`src/rtl/mem_port_arbiter_pkg.sv`:
```
// ============================================================================
// Module   : mem_arb_pkg
// Purpose  : Shared types, constants and the access-legality check for the
//            memory port arbiter.
// Revision : 1.0 - initial release
// ============================================================================
`default_nettype none

package mem_arb_pkg;

  typedef enum logic [2:0] {
    IDLE  = 3'd0,
    ISSUE = 3'd1,
    WAIT  = 3'd2,
    RESP  = 3'd3,
    ERR   = 3'd4
  } arb_state_t;

  typedef enum logic {
    GRANT_FETCH = 1'b0,
    GRANT_DATA  = 1'b1
  } grant_t;

  localparam int unsigned WORD_BYTES = 4;

  // Word-aligned and the whole word lies inside the array.
  function automatic logic addr_ok(input logic [31:0] addr, input int unsigned mem_bytes);
    return (addr[1:0] == 2'b00) && (addr <= 32'(mem_bytes - WORD_BYTES));
  endfunction

endpackage

`default_nettype wire

```
`src/rtl/mem_port_arbiter_if.sv`:
```
// ============================================================================
// Module   : mem_arb_if
// Purpose  : Fetch, load/store and memory-side signals of the port arbiter.
// Revision : 1.0 - initial release
// ============================================================================
`default_nettype none

interface mem_arb_if;

  logic        i_req;
  logic [31:0] i_addr;
  logic        i_ack;
  logic [31:0] i_rdata;
  logic        i_err;

  logic        d_req;
  logic        d_we;
  logic [31:0] d_addr;
  logic [31:0] d_wdata;
  logic [3:0]  d_wstrb;
  logic        d_ack;
  logic [31:0] d_rdata;
  logic        d_err;

  logic        mem_req;
  logic        mem_we;
  logic [31:0] mem_addr;
  logic [31:0] mem_wdata;
  logic [3:0]  mem_wstrb;
  logic [31:0] mem_rdata;

  // Arbiter side.
  modport slave (
    input  i_req, i_addr, d_req, d_we, d_addr, d_wdata, d_wstrb, mem_rdata,
    output i_ack, i_rdata, i_err, d_ack, d_rdata, d_err,
           mem_req, mem_we, mem_addr, mem_wdata, mem_wstrb
  );

  // Requesters plus memory array side.
  modport master (
    output i_req, i_addr, d_req, d_we, d_addr, d_wdata, d_wstrb, mem_rdata,
    input  i_ack, i_rdata, i_err, d_ack, d_rdata, d_err,
           mem_req, mem_we, mem_addr, mem_wdata, mem_wstrb
  );

endinterface

`default_nettype wire

```
`src/rtl/mem_port_arbiter_rr2.sv`:
```
// ============================================================================
// Module   : mem_arb_rr2
// Purpose  : Combinational two-way round-robin picker (fetch vs. data).
// Revision : 1.0 - initial release
// ============================================================================
`default_nettype none

module mem_arb_rr2
  import mem_arb_pkg::*;
(
  input  logic   i_req,
  input  logic   d_req,
  input  grant_t last_grant,
  output grant_t grant,
  output logic   valid
);

  always_comb begin
    grant = GRANT_FETCH;
    valid = i_req | d_req;
    if (i_req && d_req) begin
      grant = (last_grant == GRANT_DATA) ? GRANT_FETCH : GRANT_DATA;
    end else if (d_req) begin
      grant = GRANT_DATA;
    end
  end

endmodule

`default_nettype wire

```
`src/rtl/mem_port_arbiter.sv`:
```
// ============================================================================
// Module   : mem_port_arbiter
// Purpose  : Shares one fixed-latency memory port between fetch and LSU,
//            returning a registered one-cycle ack with data or error.
// Revision : 1.0 - initial release
// ============================================================================
`default_nettype none

module mem_port_arbiter
  import mem_arb_pkg::*;
#(
  parameter int unsigned MEM_BYTES   = 1024,
  parameter int unsigned MEM_LATENCY = 1
)(
  input  logic       clk,
  input  logic       reset,
  mem_arb_if.slave   bus
);

  localparam logic [2:0] c_S_IDLE  = 3'(IDLE);
  localparam logic [2:0] c_S_ISSUE = 3'(ISSUE);
  localparam logic [2:0] c_S_WAIT  = 3'(WAIT);
  localparam logic [2:0] c_S_RESP  = 3'(RESP);
  localparam logic [2:0] c_S_ERR   = 3'(ERR);

  logic [2:0]  r_state;
  grant_t      r_last_grant;
  grant_t      r_grant;
  logic        r_we;
  logic [2:0]  r_cnt;

  logic        r_i_ack, r_i_err, r_d_ack, r_d_err;
  logic [31:0] r_i_rdata, r_d_rdata;
  logic        r_mem_req, r_mem_we;
  logic [31:0] r_mem_addr, r_mem_wdata;
  logic [3:0]  r_mem_wstrb;

  grant_t      w_grant;
  logic        w_valid;
  logic [31:0] w_addr;
  logic        w_we;
  logic [31:0] w_wdata;
  logic [3:0]  w_wstrb;
  logic        w_addr_ok;

  mem_arb_rr2 u_rr2 (
    .i_req      (bus.i_req),
    .d_req      (bus.d_req),
    .last_grant (r_last_grant),
    .grant      (w_grant),
    .valid      (w_valid)
  );

  always_comb begin
    w_addr  = bus.i_addr;
    w_we    = 1'b0;
    w_wdata = '0;
    w_wstrb = '0;
    if (w_grant == GRANT_DATA) begin
      w_addr  = bus.d_addr;
      w_we    = bus.d_we;
      w_wdata = bus.d_wdata;
      w_wstrb = bus.d_we ? bus.d_wstrb : 4'b0000;
    end
  end

  assign w_addr_ok = addr_ok(w_addr, MEM_BYTES);

  always_ff @(posedge clk) begin
    if (reset) begin
      r_state      <= c_S_IDLE;
      r_last_grant <= GRANT_DATA;
      r_grant      <= GRANT_FETCH;
      r_we         <= 1'b0;
      r_cnt        <= '0;
      r_i_ack      <= 1'b0;
      r_i_err      <= 1'b0;
      r_i_rdata    <= '0;
      r_d_ack      <= 1'b0;
      r_d_err      <= 1'b0;
      r_d_rdata    <= '0;
      r_mem_req    <= 1'b0;
      r_mem_we     <= 1'b0;
      r_mem_addr   <= '0;
      r_mem_wdata  <= '0;
      r_mem_wstrb  <= '0;
    end else begin
      // Acks, errors and read data are single-cycle pulses.
      r_i_ack   <= 1'b0;
      r_i_err   <= 1'b0;
      r_i_rdata <= '0;
      r_d_ack   <= 1'b0;
      r_d_err   <= 1'b0;
      r_d_rdata <= '0;
      r_mem_req <= 1'b0;

      case (r_state)
        c_S_IDLE: begin
          if (w_valid) begin
            r_grant <= w_grant;
            r_we    <= w_we;
            if (bus.i_req && bus.d_req) begin
              r_last_grant <= w_grant;
            end
            if (w_addr_ok) begin
              r_mem_req   <= 1'b1;
              r_mem_we    <= w_we;
              r_mem_addr  <= {w_addr[31:2], 2'b00};
              r_mem_wdata <= w_wdata;
              r_mem_wstrb <= w_wstrb;
              r_state     <= c_S_ISSUE;
            end else begin
              if (w_grant == GRANT_FETCH) begin
                r_i_ack <= 1'b1;
                r_i_err <= 1'b1;
              end else begin
                r_d_ack <= 1'b1;
                r_d_err <= 1'b1;
              end
              r_state <= c_S_ERR;
            end
          end
        end

        c_S_ISSUE: begin
          r_cnt       <= 3'(MEM_LATENCY);
          r_mem_we    <= 1'b0;
          r_mem_addr  <= '0;
          r_mem_wdata <= '0;
          r_mem_wstrb <= '0;
          r_state     <= c_S_WAIT;
        end

        c_S_WAIT: begin
          // Counter hitting zero marks the cycle mem_rdata is valid.
          if (r_cnt == 3'd1) begin
            if (r_grant == GRANT_FETCH) begin
              r_i_ack   <= 1'b1;
              r_i_rdata <= bus.mem_rdata;
            end else begin
              r_d_ack   <= 1'b1;
              r_d_rdata <= r_we ? 32'h0 : bus.mem_rdata;
            end
            r_state <= c_S_RESP;
          end
          r_cnt <= r_cnt - 3'd1;
        end

        c_S_RESP, c_S_ERR: r_state <= c_S_IDLE;

        default: r_state <= c_S_IDLE;
      endcase
    end
  end

  assign bus.i_ack     = r_i_ack;
  assign bus.i_rdata   = r_i_rdata;
  assign bus.i_err     = r_i_err;
  assign bus.d_ack     = r_d_ack;
  assign bus.d_rdata   = r_d_rdata;
  assign bus.d_err     = r_d_err;
  assign bus.mem_req   = r_mem_req;
  assign bus.mem_we    = r_mem_we;
  assign bus.mem_addr  = r_mem_addr;
  assign bus.mem_wdata = r_mem_wdata;
  assign bus.mem_wstrb = r_mem_wstrb;

endmodule

`default_nettype wire

```
`src/flat_wrapper.sv`:
```
// flat-port wrapper written by rule: the top's interface ports become plain ports
module mem_port_arbiter_flat import mem_arb_pkg::*;
#(
  parameter int unsigned MEM_BYTES   = 1024,
  parameter int unsigned MEM_LATENCY = 1
)
  (clk, reset, bus_i_req, bus_i_addr, bus_d_req, bus_d_we, bus_d_addr, bus_d_wdata, bus_d_wstrb, bus_mem_rdata, bus_i_ack, bus_i_rdata, bus_i_err, bus_d_ack, bus_d_rdata, bus_d_err, bus_mem_req, bus_mem_we, bus_mem_addr, bus_mem_wdata, bus_mem_wstrb);
  mem_arb_if bus_i ();
  input  logic clk;
  input  logic reset;
  input wire logic [$bits(bus_i.i_req)-1:0] bus_i_req;
  input wire logic [$bits(bus_i.i_addr)-1:0] bus_i_addr;
  input wire logic [$bits(bus_i.d_req)-1:0] bus_d_req;
  input wire logic [$bits(bus_i.d_we)-1:0] bus_d_we;
  input wire logic [$bits(bus_i.d_addr)-1:0] bus_d_addr;
  input wire logic [$bits(bus_i.d_wdata)-1:0] bus_d_wdata;
  input wire logic [$bits(bus_i.d_wstrb)-1:0] bus_d_wstrb;
  input wire logic [$bits(bus_i.mem_rdata)-1:0] bus_mem_rdata;
  output wire logic [$bits(bus_i.i_ack)-1:0] bus_i_ack;
  output wire logic [$bits(bus_i.i_rdata)-1:0] bus_i_rdata;
  output wire logic [$bits(bus_i.i_err)-1:0] bus_i_err;
  output wire logic [$bits(bus_i.d_ack)-1:0] bus_d_ack;
  output wire logic [$bits(bus_i.d_rdata)-1:0] bus_d_rdata;
  output wire logic [$bits(bus_i.d_err)-1:0] bus_d_err;
  output wire logic [$bits(bus_i.mem_req)-1:0] bus_mem_req;
  output wire logic [$bits(bus_i.mem_we)-1:0] bus_mem_we;
  output wire logic [$bits(bus_i.mem_addr)-1:0] bus_mem_addr;
  output wire logic [$bits(bus_i.mem_wdata)-1:0] bus_mem_wdata;
  output wire logic [$bits(bus_i.mem_wstrb)-1:0] bus_mem_wstrb;
  assign bus_i.i_req = bus_i_req;
  assign bus_i.i_addr = bus_i_addr;
  assign bus_i.d_req = bus_d_req;
  assign bus_i.d_we = bus_d_we;
  assign bus_i.d_addr = bus_d_addr;
  assign bus_i.d_wdata = bus_d_wdata;
  assign bus_i.d_wstrb = bus_d_wstrb;
  assign bus_i.mem_rdata = bus_mem_rdata;
  assign bus_i_ack = bus_i.i_ack;
  assign bus_i_rdata = bus_i.i_rdata;
  assign bus_i_err = bus_i.i_err;
  assign bus_d_ack = bus_i.d_ack;
  assign bus_d_rdata = bus_i.d_rdata;
  assign bus_d_err = bus_i.d_err;
  assign bus_mem_req = bus_i.mem_req;
  assign bus_mem_we = bus_i.mem_we;
  assign bus_mem_addr = bus_i.mem_addr;
  assign bus_mem_wdata = bus_i.mem_wdata;
  assign bus_mem_wstrb = bus_i.mem_wstrb;
  mem_port_arbiter #(.MEM_BYTES(MEM_BYTES), .MEM_LATENCY(MEM_LATENCY)) u_core (.clk(clk), .reset(reset), .bus(bus_i));
endmodule
```
`config.mk`:
```
export PLATFORM = asap7
export DESIGN_NAME = mem_port_arbiter_flat
export DESIGN_NICKNAME = d
export VERILOG_FILES = /design/src/rtl/mem_port_arbiter_pkg.sv /design/src/rtl/mem_port_arbiter_if.sv /design/src/rtl/mem_port_arbiter_rr2.sv /design/src/rtl/mem_port_arbiter.sv /design/src/flat_wrapper.sv
export SDC_FILE = /design/constraint.sdc
export NUM_CORES = 1
export LEC_CHECK = 0
export BUFFER_PORTS_ARGS = -buffer_cell BUFx2_ASAP7_75t_R
export CAP_MARGIN = 10
export CORE_MARGIN = 1.2
export CORE_UTILIZATION = 30
export CORNER = BC
export CTS_BUF_LIST = BUFx4_ASAP7_75t_R BUFx8_ASAP7_75t_R
export DETAILED_ROUTE_END_ITERATION = 12
export PLACE_DENSITY = 0.6
export SLEW_MARGIN = 20
export SYNTH_ARGS = -nofsm -noshare
export SYNTH_HDL_FRONTEND = slang
export SYNTH_SLANG_ARGS = --single-unit
```
`constraint.sdc`:
```
# times in ps, capacitances in fF
create_clock -name clk -period 650 [get_ports clk]
set_clock_uncertainty 15 [all_clocks]
set_input_delay 130 -clock clk [delete_from_list [all_inputs] [get_ports clk]]
set_output_delay 130 -clock clk [all_outputs]
set_load 2 [all_outputs]
```
`asap7_excerpts/config.mk`:
```
# From asap7/config.mk (excerpt)
# A value set with ?= is a default, which the design's own settings replace.
export DONT_USE_CELLS          = *x1p*_ASAP7* *xp*_ASAP7*
export DONT_USE_CELLS          += SDF* ICG*
export PLACE_DENSITY ?= 0.60
export MIN_ROUTING_LAYER       ?= M2
export MIN_CLK_ROUTING_LAYER   ?= M4
export MAX_ROUTING_LAYER       ?= M7
```
`asap7_excerpts/tech.lef`:
```
# From asap7/lef/asap7_tech_1x_201209.lef (excerpt)
LAYER M1
  TYPE ROUTING ;
  DIRECTION VERTICAL ;
  PITCH 0.036 ;
  WIDTH 0.018 ;
END M1
LAYER M2
  TYPE ROUTING ;
  DIRECTION HORIZONTAL ;
  WIDTH 0.018 ;
  PITCH 0.045 0.036 ;
END M2
LAYER M3
  TYPE ROUTING ;
  DIRECTION VERTICAL ;
  PITCH 0.036 ;
  WIDTH 0.018 ;
END M3
LAYER M4
  TYPE ROUTING ;
  DIRECTION HORIZONTAL ;
  PITCH 0.048 ;
  WIDTH 0.024 ;
END M4
LAYER M5
  TYPE ROUTING ;
  DIRECTION VERTICAL ;
  PITCH 0.048 ;
  WIDTH 0.024 ;
END M5
LAYER M6
  TYPE ROUTING ;
  DIRECTION HORIZONTAL ;
  PITCH 0.064 ;
  WIDTH 0.032 ;
END M6
LAYER M7
  TYPE ROUTING ;
  DIRECTION VERTICAL ;
  PITCH 0.064 ;
  WIDTH 0.032 ;
  TYPE ROUTING ;
  DIRECTION VERTICAL ;
END M7
# From asap7/lef/asap7sc7p5t_28_R_1x_220121a.lef (excerpt)
SITE asap7sc7p5t
  CLASS CORE ;
  SIZE 0.054 BY 0.270 ;
END asap7sc7p5t
```
`asap7_excerpts/setRC.tcl`:
```
# From asap7/setRC.tcl (excerpt)
# kohm/um and fF/um, for estimates until the routed wires are extracted.
set_layer_rc -layer M2 -resistance 4.62311E-02 -capacitance 1.84542E-01
set_layer_rc -layer M3 -resistance 3.63251E-02 -capacitance 1.53955E-01
set_layer_rc -layer M4 -resistance 2.03083E-02 -capacitance 1.89434E-01
set_layer_rc -layer M5 -resistance 1.93005E-02 -capacitance 1.71593E-01
set_layer_rc -layer M6 -resistance 1.18619E-02 -capacitance 1.76146E-01
set_layer_rc -layer M7 -resistance 1.25311E-02 -capacitance 1.47030E-01
set_wire_rc -signal -resistance 3.23151E-02 -capacitance 1.73323E-01
set_wire_rc -clock -resistance 5.13971E-02 -capacitance 1.44549E-01
```
`asap7_excerpts/cells.lib`:
```
/* Excerpt of the cell library that the flow read, with its values unchanged. It holds, for a
   selection of cell families, the type with the most total area after synthesis. Some cells of the
   worst setup path after synthesis are included. Some of that path's arcs have their delay table,
   with only the index points near the path's slews and loads. Where several tables fit an arc's
   edges, the slowest sets its delay; tables that set no delay on this path are left out. The other
   tables are samples, cut to their first index points. Units and nominal conditions, the same in
   each file, are given once. Everything else is left out. */
/* asap7/lib/NLDM/asap7sc7p5t_AO_RVT_FF_nldm_211120.lib.gz */
library (asap7sc7p5t_AO_RVT_FF_nldm_211120) {
  delay_model : table_lookup;
  capacitive_load_unit (1,ff);
  leakage_power_unit : "1pW";
  time_unit : "1ps";
  voltage_unit : "1V";
  nom_temperature : 0;
  nom_voltage : 0.77;
  operating_conditions (PVT_0P77V_0C) {
    process : 1;
    temperature : 0;
    voltage : 0.77;
  }
  lu_table_template (delay_template_7x7_x1) {
    variable_1 : input_net_transition;
    variable_2 : total_output_net_capacitance;
  }
  cell (AO21x2_ASAP7_75t_R) {
    area : 0.10206;
    pin (Y) {
      direction : output;
      function : "(A1 * A2) + (B)";
      timing () {
        related_pin : "B";
        timing_sense : positive_unate;
        timing_type : combinational;
        when : "(!A1 * A2)";
        cell_rise (delay_template_7x7_x1) {
          index_1 ("5, 10");
          index_2 ("1.44, 2.88");
          values ( \
            "11.8225, 14.0856", \
            "13.3961, 15.6574" \
          );
        }
      }
    }
    pin (A1) {
      direction : input;
      capacitance : 0.619635;
    }
    pin (A2) {
      direction : input;
      capacitance : 0.635558;
    }
    pin (B) {
      direction : input;
      capacitance : 0.635811;
    }
  }
}
/* asap7/lib/NLDM/asap7sc7p5t_INVBUF_RVT_FF_nldm_220122.lib.gz */
library (asap7sc7p5t_INVBUF_RVT_FF_nldm_211120) {
  lu_table_template (delay_template_7x7_x1) {
    variable_1 : input_net_transition;
    variable_2 : total_output_net_capacitance;
  }
  cell (BUFx3_ASAP7_75t_R) {
    area : 0.08748;
    pin (Y) {
      direction : output;
      function : "A";
      timing () {
        related_pin : "A";
        timing_sense : positive_unate;
        timing_type : combinational;
        cell_fall (delay_template_7x7_x1) {
          index_1 ("10, 20, 40");
          index_2 ("5.76, 11.52, 23.04");
          values ( \
            "18.1104, 22.91, 31.9999", \
            "21.196, 26.0084, 35.091", \
            "26.0286, 30.9357, 40.0614" \
          );
        }
      }
    }
    pin (A) {
      direction : input;
      capacitance : 0.693513;
    }
  }
  cell (INVx1_ASAP7_75t_R) {
    area : 0.04374;
    leakage_power () {
      value : 32.6162;
    }
    pin (Y) {
      direction : output;
      function : "!A";
    }
    pin (A) {
      direction : input;
      capacitance : 0.683716;
    }
  }
}
/* asap7/lib/NLDM/asap7sc7p5t_SIMPLE_RVT_FF_nldm_211120.lib.gz */
library (asap7sc7p5t_SIMPLE_RVT_FF_nldm_250407) {
  lu_table_template (delay_template_7x7) {
    variable_1 : input_net_transition;
    variable_2 : total_output_net_capacitance;
  }
  power_lut_template (power_template_7x7) {
    variable_1 : input_transition_time;
    variable_2 : total_output_net_capacitance;
  }
  cell (AND2x2_ASAP7_75t_R) {
    area : 0.08748;
    cell_leakage_power : 91.3895;
    leakage_power () {
      value : 91.3895;
    }
    pin (Y) {
      direction : output;
      function : "(A * B)";
      internal_power () {
        related_pin : "B";
        rise_power (power_template_7x7) {
          index_1 ("5, 10, 20");
          index_2 ("1.44, 2.88");
          values ( \
            "0.577474, 0.596758", \
            "0.568742, 0.585598", \
            "0.557753, 0.568179" \
          );
        }
      }
    }
    pin (A) {
      direction : input;
      capacitance : 0.565527;
    }
    pin (B) {
      direction : input;
      capacitance : 0.577011;
    }
  }
  cell (AND4x1_ASAP7_75t_R) {
    area : 0.10206;
    pin (Y) {
      direction : output;
      function : "(A * B * C * D)";
      timing () {
        related_pin : "B";
        timing_sense : positive_unate;
        timing_type : combinational;
        cell_rise (delay_template_7x7) {
          index_1 ("20, 40");
          index_2 ("0.72, 1.44");
          values ( \
            "23.2168, 26.0965", \
            "26.3191, 29.2817" \
          );
        }
      }
    }
    pin (A) {
      direction : input;
      capacitance : 0.65759;
    }
    pin (B) {
      direction : input;
      capacitance : 0.613859;
    }
    pin (C) {
      direction : input;
      capacitance : 0.612111;
    }
    pin (D) {
      direction : input;
      capacitance : 0.630056;
    }
  }
  cell (OR4x1_ASAP7_75t_R) {
    area : 0.10206;
    pin (Y) {
      direction : output;
      function : "(A) + (B) + (C) + (D)";
      timing () {
        related_pin : "B";
        timing_sense : positive_unate;
        timing_type : combinational;
        cell_fall (delay_template_7x7) {
          index_1 ("10, 20, 40");
          index_2 ("0.72, 1.44, 2.88");
          values ( \
            "24.6858, 27.5613, 32.2623", \
            "26.8262, 29.6945, 34.3977", \
            "30.6761, 33.656, 38.4304" \
          );
        }
      }
    }
    pin (A) {
      direction : input;
      capacitance : 0.65693;
    }
    pin (B) {
      direction : input;
      capacitance : 0.613645;
    }
    pin (C) {
      direction : input;
      capacitance : 0.612334;
    }
    pin (D) {
      direction : input;
      capacitance : 0.630443;
    }
  }
}
/* asap7/lib/NLDM/asap7sc7p5t_SEQ_RVT_FF_nldm_220123.lib */
library (asap7sc7p5t_SEQ_RVT_FF_nldm_220123) {
  power_lut_template (passive_power_template_7x1) {
    variable_1 : input_transition_time;
  }
  cell (DFFHQNx1_ASAP7_75t_R) {
    area : 0.2916;
    leakage_power () {
      value : 150.698;
    }
    pin (QN) {
      direction : output;
      function : "IQN";
    }
    pin (CLK) {
      direction : input;
      capacitance : 0.52201;
      internal_power () {
        when : "(!D * !QN)";
        fall_power (passive_power_template_7x1) {
          index_1 ("5, 10, 20");
          values ( \
            "0.729938, 0.724046, 0.718802" \
          );
        }
      }
    }
    pin (D) {
      direction : input;
      capacitance : 0.62135;
    }
    ff (IQN,IQNN) {
      clocked_on : "CLK";
      next_state : "!D";
    }
  }
}
```
# After elaboration in Yosys (flattened, before gate mapping)
# Cells that the tools add are included.
word_totals:
  ff_bits: 147
  wordCells: 82
classes:
  add_sub_neg: 1
  n_lt_le_gt_ge: 1
  n_eq_ne: 6
  muxes: 38
  bitwise_logic: 6
  reduce_logical: 14
op_table:
  columns: ["op", "count"]
  rows:
  - ["32-bit two-way mux", 6]
  - ["32-bit case mux with 2 select lines", 2]
  - ["32-bit by 10-bit less-or-equal comparator with 1-bit output, second input constant", 1]
  - ["1-bit two-way mux", 17]
  - ["4-bit two-way mux", 4]
  - ["3-bit two-way mux", 3]
  - ["3-bit case mux with 3 select lines", 1]
  - ["4-bit case mux with 2 select lines", 1]
  - ["3-bit by 1-bit equality test with 1-bit output, second input constant", 2]
  - ["1-bit case mux with 2 select lines", 3]
  - ["3-bit case mux with 2 select lines", 1]
  - ["3-bit AND reduction", 2]
  - ["1-bit NOT", 5]
  - ["5-bit OR reduction", 1]
  - ["2-bit by 1-bit != test with 1-bit output, second input constant", 2]
  - ["2-bit AND reduction", 2]
  - ["2-bit nonzero test", 2]
  - ["4-bit OR reduction", 1]
  - ["3-bit by 2-bit equality test with 1-bit output, second input constant", 1]
  - ["3-bit zero test", 1]
  - ["3-bit OR reduction", 1]
  - ["3-bit by 1-bit subtractor with 3-bit output, second input constant", 1]
  - ["1-bit logical AND", 2]
  - ["2-bit zero test", 1]
  - ["other kinds (3)", 3]

# Longest topological paths before layout
logic_depth:
  word_depth: 8
  ltp_mapped: 9
  mapped_depth_nobuf: 6

# By module
# From an unflattened synthesis, not the netlist that was laid out.
hier_totals:
  cells_unflattened: 642
  hier_area_um2: 81.211
by_module_without_submodules:
  columns: ["module", "instances", "cells_each", "area_per_inst_um2", "seq_area_each_um2"]
  rows:
  - ["mem_port_arbiter", 1, 639, 80.948, 42.282]
  - ["mem_arb_rr2", 1, 3, 0.262, 0.000]

# Worst setup path before layout
# OpenSTA, ideal clock, no wires.
synth_path:
  path_type: "input-to-reg"
  from: "input port bus_i_req"
  to: "register u_core.r_mem_wdata[0] (netlist: u_core.bus.mem_wdata[0])"
  setup_time_ps: 15.1
  t_arrival_ps: 283.8
  required_time_ps: 619.9
  slack_ps: 336.1
  path_stages: 9
  path_buffers: 3
  path_cell_list: "INVx2 OAI21x1 BUFx3 OR4x1 AOI22x1 BUFx3 BUFx2 AND4x1 AO21x2"
synth_via:
  elab_chain_cells: 7
  elab_cells_between_ends: 14
synth_lines:
  columns: ["item", "line_no", "text"]
  rows:
  - ["start, declared", "flat_wrapper.sv:11", "input wire logic [$bits(bus_i.i_req)-1:0] bus_i_req;"]
  - ["1-bit logical AND", "mem_port_arbiter_rr2.sv:21", "if (i_req && d_req) begin"]
  - ["1-bit two-way mux", "mem_port_arbiter_rr2.sv:21", null]
  - ["32-bit two-way mux", "mem_port_arbiter.sv:59", "if (w_grant == GRANT_DATA) begin"]
  - ["32-bit by 10-bit less-or-equal comparator with 1-bit output / 2-bit zero test (equally long branches)", "mem_port_arbiter_pkg.sv:28", "return (addr[1:0] == 2'b00) && (addr <= 32'(mem_bytes - WORD_BYTES));"]
  - ["1-bit logical AND", "mem_port_arbiter_pkg.sv:28", null]
  - ["2-bit by 1-bit != test with 1-bit output (no source line)", null, null]
  - ["3-bit AND reduction (no source line)", null, null]
  - ["end signal, assigned", "mem_port_arbiter.sv:109", "r_mem_wdata <= w_wdata;"]
  - ["end, declared", "mem_port_arbiter.sv:35", "logic [31:0] r_mem_addr, r_mem_wdata;"]
# Several ways; a longest one is shown, not always the timed one. The select of a mux whose other input is x is not followed.
# A chain may end at the register's enable or synchronous reset.

# Worst setup path in the final report
# Ends and elaborated chain as after synthesis.

# Use of the excerpt's cells after synthesis
synth_cells_by_type:
  columns: ["cell", "count", "total_area_um2"]
  rows:
  - ["DFFHQNx1", 145, 42.282]
  - ["AND2x2", 94, 8.223]
  - ["INVx1", 145, 6.342]
  - ["AND4x1", 40, 4.082]
  - ["AO21x2", 34, 3.470]
  - ["OR4x1", 12, 1.225]
  - ["BUFx3", 7, 0.612]
  - ["types not in the excerpt (22)", 158, 15.790]
  - ["total", 635, 82.027]

# Slew, load and delay along the worst setup path after synthesis
# OpenSTA, ideal clock, no wires.
synth_launch:
  path_type: "input-to-reg"
  input_arrival_ps: 130.0
synth_path_arcs:
  columns: ["cell", "arc", "edges", "input_slew_ps", "load_cap_fF", "cell_delay_ps", "t_out_ps"]
  rows:
  - ["INVx2", "A to Y", "fall to rise", 0.0, 1.73, 3.8, 133.8]
  - ["OAI21x1", "A2 to Y", "rise to fall", 5.4, 1.96, 8.8, 142.6]
  - ["BUFx3", "A to Y", "fall to fall", 14.8, 6.29, 20.0, 162.6]
  - ["OR4x1", "B to Y", "fall to fall", 13.7, 1.60, 28.9, 191.5]
  - ["AOI22x1", "A1 to Y", "fall to rise", 14.5, 1.77, 14.6, 206.1]
  - ["BUFx3", "A to Y", "rise to rise", 19.4, 5.52, 20.0, 226.1]
  - ["BUFx2", "A to Y", "rise to rise", 14.4, 6.18, 22.5, 248.6]
  - ["AND4x1", "B to Y", "rise to rise", 21.3, 0.63, 23.0, 271.7]
  - ["AO21x2", "B to Y", "rise to rise", 10.0, 0.62, 12.1, 283.8]
synth_path_end:
  t_arrival_ps: 283.8
  required_time_ps: 619.9
  slack_ps: 336.1

==> run summary <==
status: completed
library cells used by synthesis: 29
main combinational cell family by area after synthesis: simple AND/OR/NAND/NOR gates
GR Layer Usage M2: 13.2%
non-filler cells, final: 1024
Bufs on Longest Clock Path: 2
Cells after DPL: 993
fin worst setup slack: 259 ps
Compound-Gate Fraction of Synth Area: 8.67%
most used flip-flop cell after synthesis: DFFHQNx1
CTS sink count: 145
post-CTS setup buffers: 0
critical path endpoint category: flip-flop
PwrDens: 6150 nW/um^2
grt ovf: 0
Total Routing Usage GR: 6.78%
CP arrival: 423 ps
Detailed Routing Iterations Pass 1: 2
Post-synth top cells: DFFHQNx1, INVx1, AND2x2, AND3x1, AND4x1
CTS tree: done
Max-Slew Margin vs Limit: 25.8%
root buffer cell: BUFx4
Placed Area: 102 um^2
largest net degree at the start of global routing: 48
Synth Cell Area: 82.0 um^2
Slew @ Worst Pin: 238 ps
clock latency on the worst-skew pair: 58 ps
startpoint types: input pin
# setup viols final: 0
synthesis-to-finish area growth: 31.6%
reg-to-reg slack, setup: 304 ps
Final Max Slew Viols: 0
minimum clock period: 391 ps
# Max-Cap Violations: 0
ys async rst share: 0%
Clock transition at path regs: 14 ps
M4 Use GR: 4.02%
setup TNS: 0 ps
ANT cells: 0
vias in the first global route: 5796
final instance area: 108 um^2
XOR/XNOR share of the synthesized area: 0.587%
critical path class: input pin to flip-flop
area of the die: 359 um^2
DRC violations left: 0
wire per inst: 1.99 um
fraction of layout cells with a size suffix above 1: 51.8%
fmax: 2560 MHz
Total Power: 0.664 mW
routed via count: 5956
register bit total from synthesis: 145
Seq/Total Area, Yosys: 51.5%
Via density: 5.82
period utilization: 60.2%
core area: 267 um^2
IO Pins: 275
top cell type's share of synthesized area: 51.5%
final core occ: 40.5%
Hold-fix buffers, CTS: 0
Die H: 18.9 um
average size of a mapped cell: 0.129 um^2
pre-CTS WS: 190 ps
First DRT Iteration DRCs: 76
Lkg Pwr: 69.1 nW
Mapped Cells: 635
I/O Buffers: 272
fraction of the mapped netlist area in adder cells: 0%
PostCTS Resize Cnt: 0
Synth area leaders: DFFHQNx1, AND2x2, INVx1, AND4x1, AND3x1
YS warnings: 1
maximum VDD drop: 2260 uV
grt peak-use layer: M2
Layout Nets: 1029
final hold vios: 0
DP HPWL: 1580 um
crit-path max FO: 47
Initial Utilization: 30.7%
Hold Crit Class: flip-flop to flip-flop
GR Util M3: 12.3%
first-pass GRT wire length: 3090 um
# rows: 60
cts bufs inserted: 17
fill count: 1339
WP data required: 681 ps
routability cong.: 0.550
RSZ-0062 raised after global routing: no
Hold WS: 22.1 ps
total wire length: 2040 um
post-synthesis simple-gate area fraction: 27.2%
Routed Antenna Nets: 0
H-tree Lvls: 4
Synth area leader: DFFHQNx1
Horiz. Die Dim: 18.9 um
cell usage in the layout (no fill, tap or decap), types with 2 or more instances in the layout:
cell            n
BUFx2         272
INVx1         145
DFFHQNx1      145
AND2x2         94
AND3x1         41
AND4x1         40
AO21x2         34
AO21x1         23
NOR2x2         20
BUFx8          16
OR4x1          12
AND5x1          7
NOR2x1          6
OA21x2          4
BUFx3           4
OAI21x1         3
OR3x1           3
NAND2x1         3
OA211x2         3
INVx5           3
CKINVDCx5p33    3
INVx2           2
OR5x1           2
OR2x2           2
AO22x1          2
XOR2x2          2
TIELOx1         2
INVx4           2
CKINVDCx6p67    2
sequential cells by signal, indices dropped and copies added (netlist names):
name,flops
u_core.bus.d_ack,1
u_core.bus.d_err,1
u_core.bus.d_rdata,32
u_core.bus.i_ack,1
u_core.bus.i_err,1
u_core.bus.i_rdata,32
u_core.bus.mem_addr,30
u_core.bus.mem_req,1
u_core.bus.mem_wdata,32
u_core.bus.mem_we,1
u_core.bus.mem_wstrb,4
u_core.r_cnt,3
u_core.r_grant,1
u_core.r_last_grant,1
u_core.r_state,3
u_core.r_we,1
logic make-up (layout without fill, tap and decap cells):
logic type	count (synthesis)	count (layout)
DFF	145	145
and+or+nand+nor	230	230
buffers and inverters	185	453
AOI/OAI and AO/OA	71	71
xor gates and xnor gates	3	3
other	1	2
path summary, 6_finish.rpt:
path / to / cells after the start / startpoint
max: u_core.bus.mem_wdata[0] / 8 / bus_i_req
max reg2reg: u_core.bus.mem_wdata[0] / 6 / u_core.r_last_grant
min: u_core.bus.mem_addr[31] / 1 / u_core.bus.mem_addr[31]
min reg2reg: u_core.bus.mem_addr[31] / 1 / u_core.bus.mem_addr[31]
layout make-up:
type | instances | area [um^2] | share of cell area (%)
Tie cell | 2 | 0.0875 | 0.0810
Timing Repair Buffer | 276 | 20.2 | 18.7
Clock buffer | 17 | 2.90 | 2.69
Multi-Input combinational cell | 304 | 29.9 | 27.7
Tap cell | 120 | 3.50 | 3.24
Clock inverter | 14 | 2.71 | 2.51
Sequential cell | 145 | 42.3 | 39.2
Inverter | 146 | 6.40 | 5.93
worst max-delay path, stage by stage:
cell and delay, ps:
BUFx2 16, INVx2 8, OA21x2 35, OR4x1 22, AOI22x1 9, BUFx3 32, NAND2x1 121, AO21x2 36
routing by layer:
metal	routed length, um	part of all wire, %
M5	196	9.6
M2	743	36
M6	0	0
M4	205	10
M3	891	44
M7	0	0
where the power goes:
part | switching (mW) | internal, mW | total [mW]
combinational | 0.0182 | 0.0209 | 0.0391
clock | 0.152 | 0.133 | 0.285
sequential | 0.00238 | 0.337 | 0.340
total | 0.173 | 0.492 | 0.664
Power figures use the tool's default switching activity.
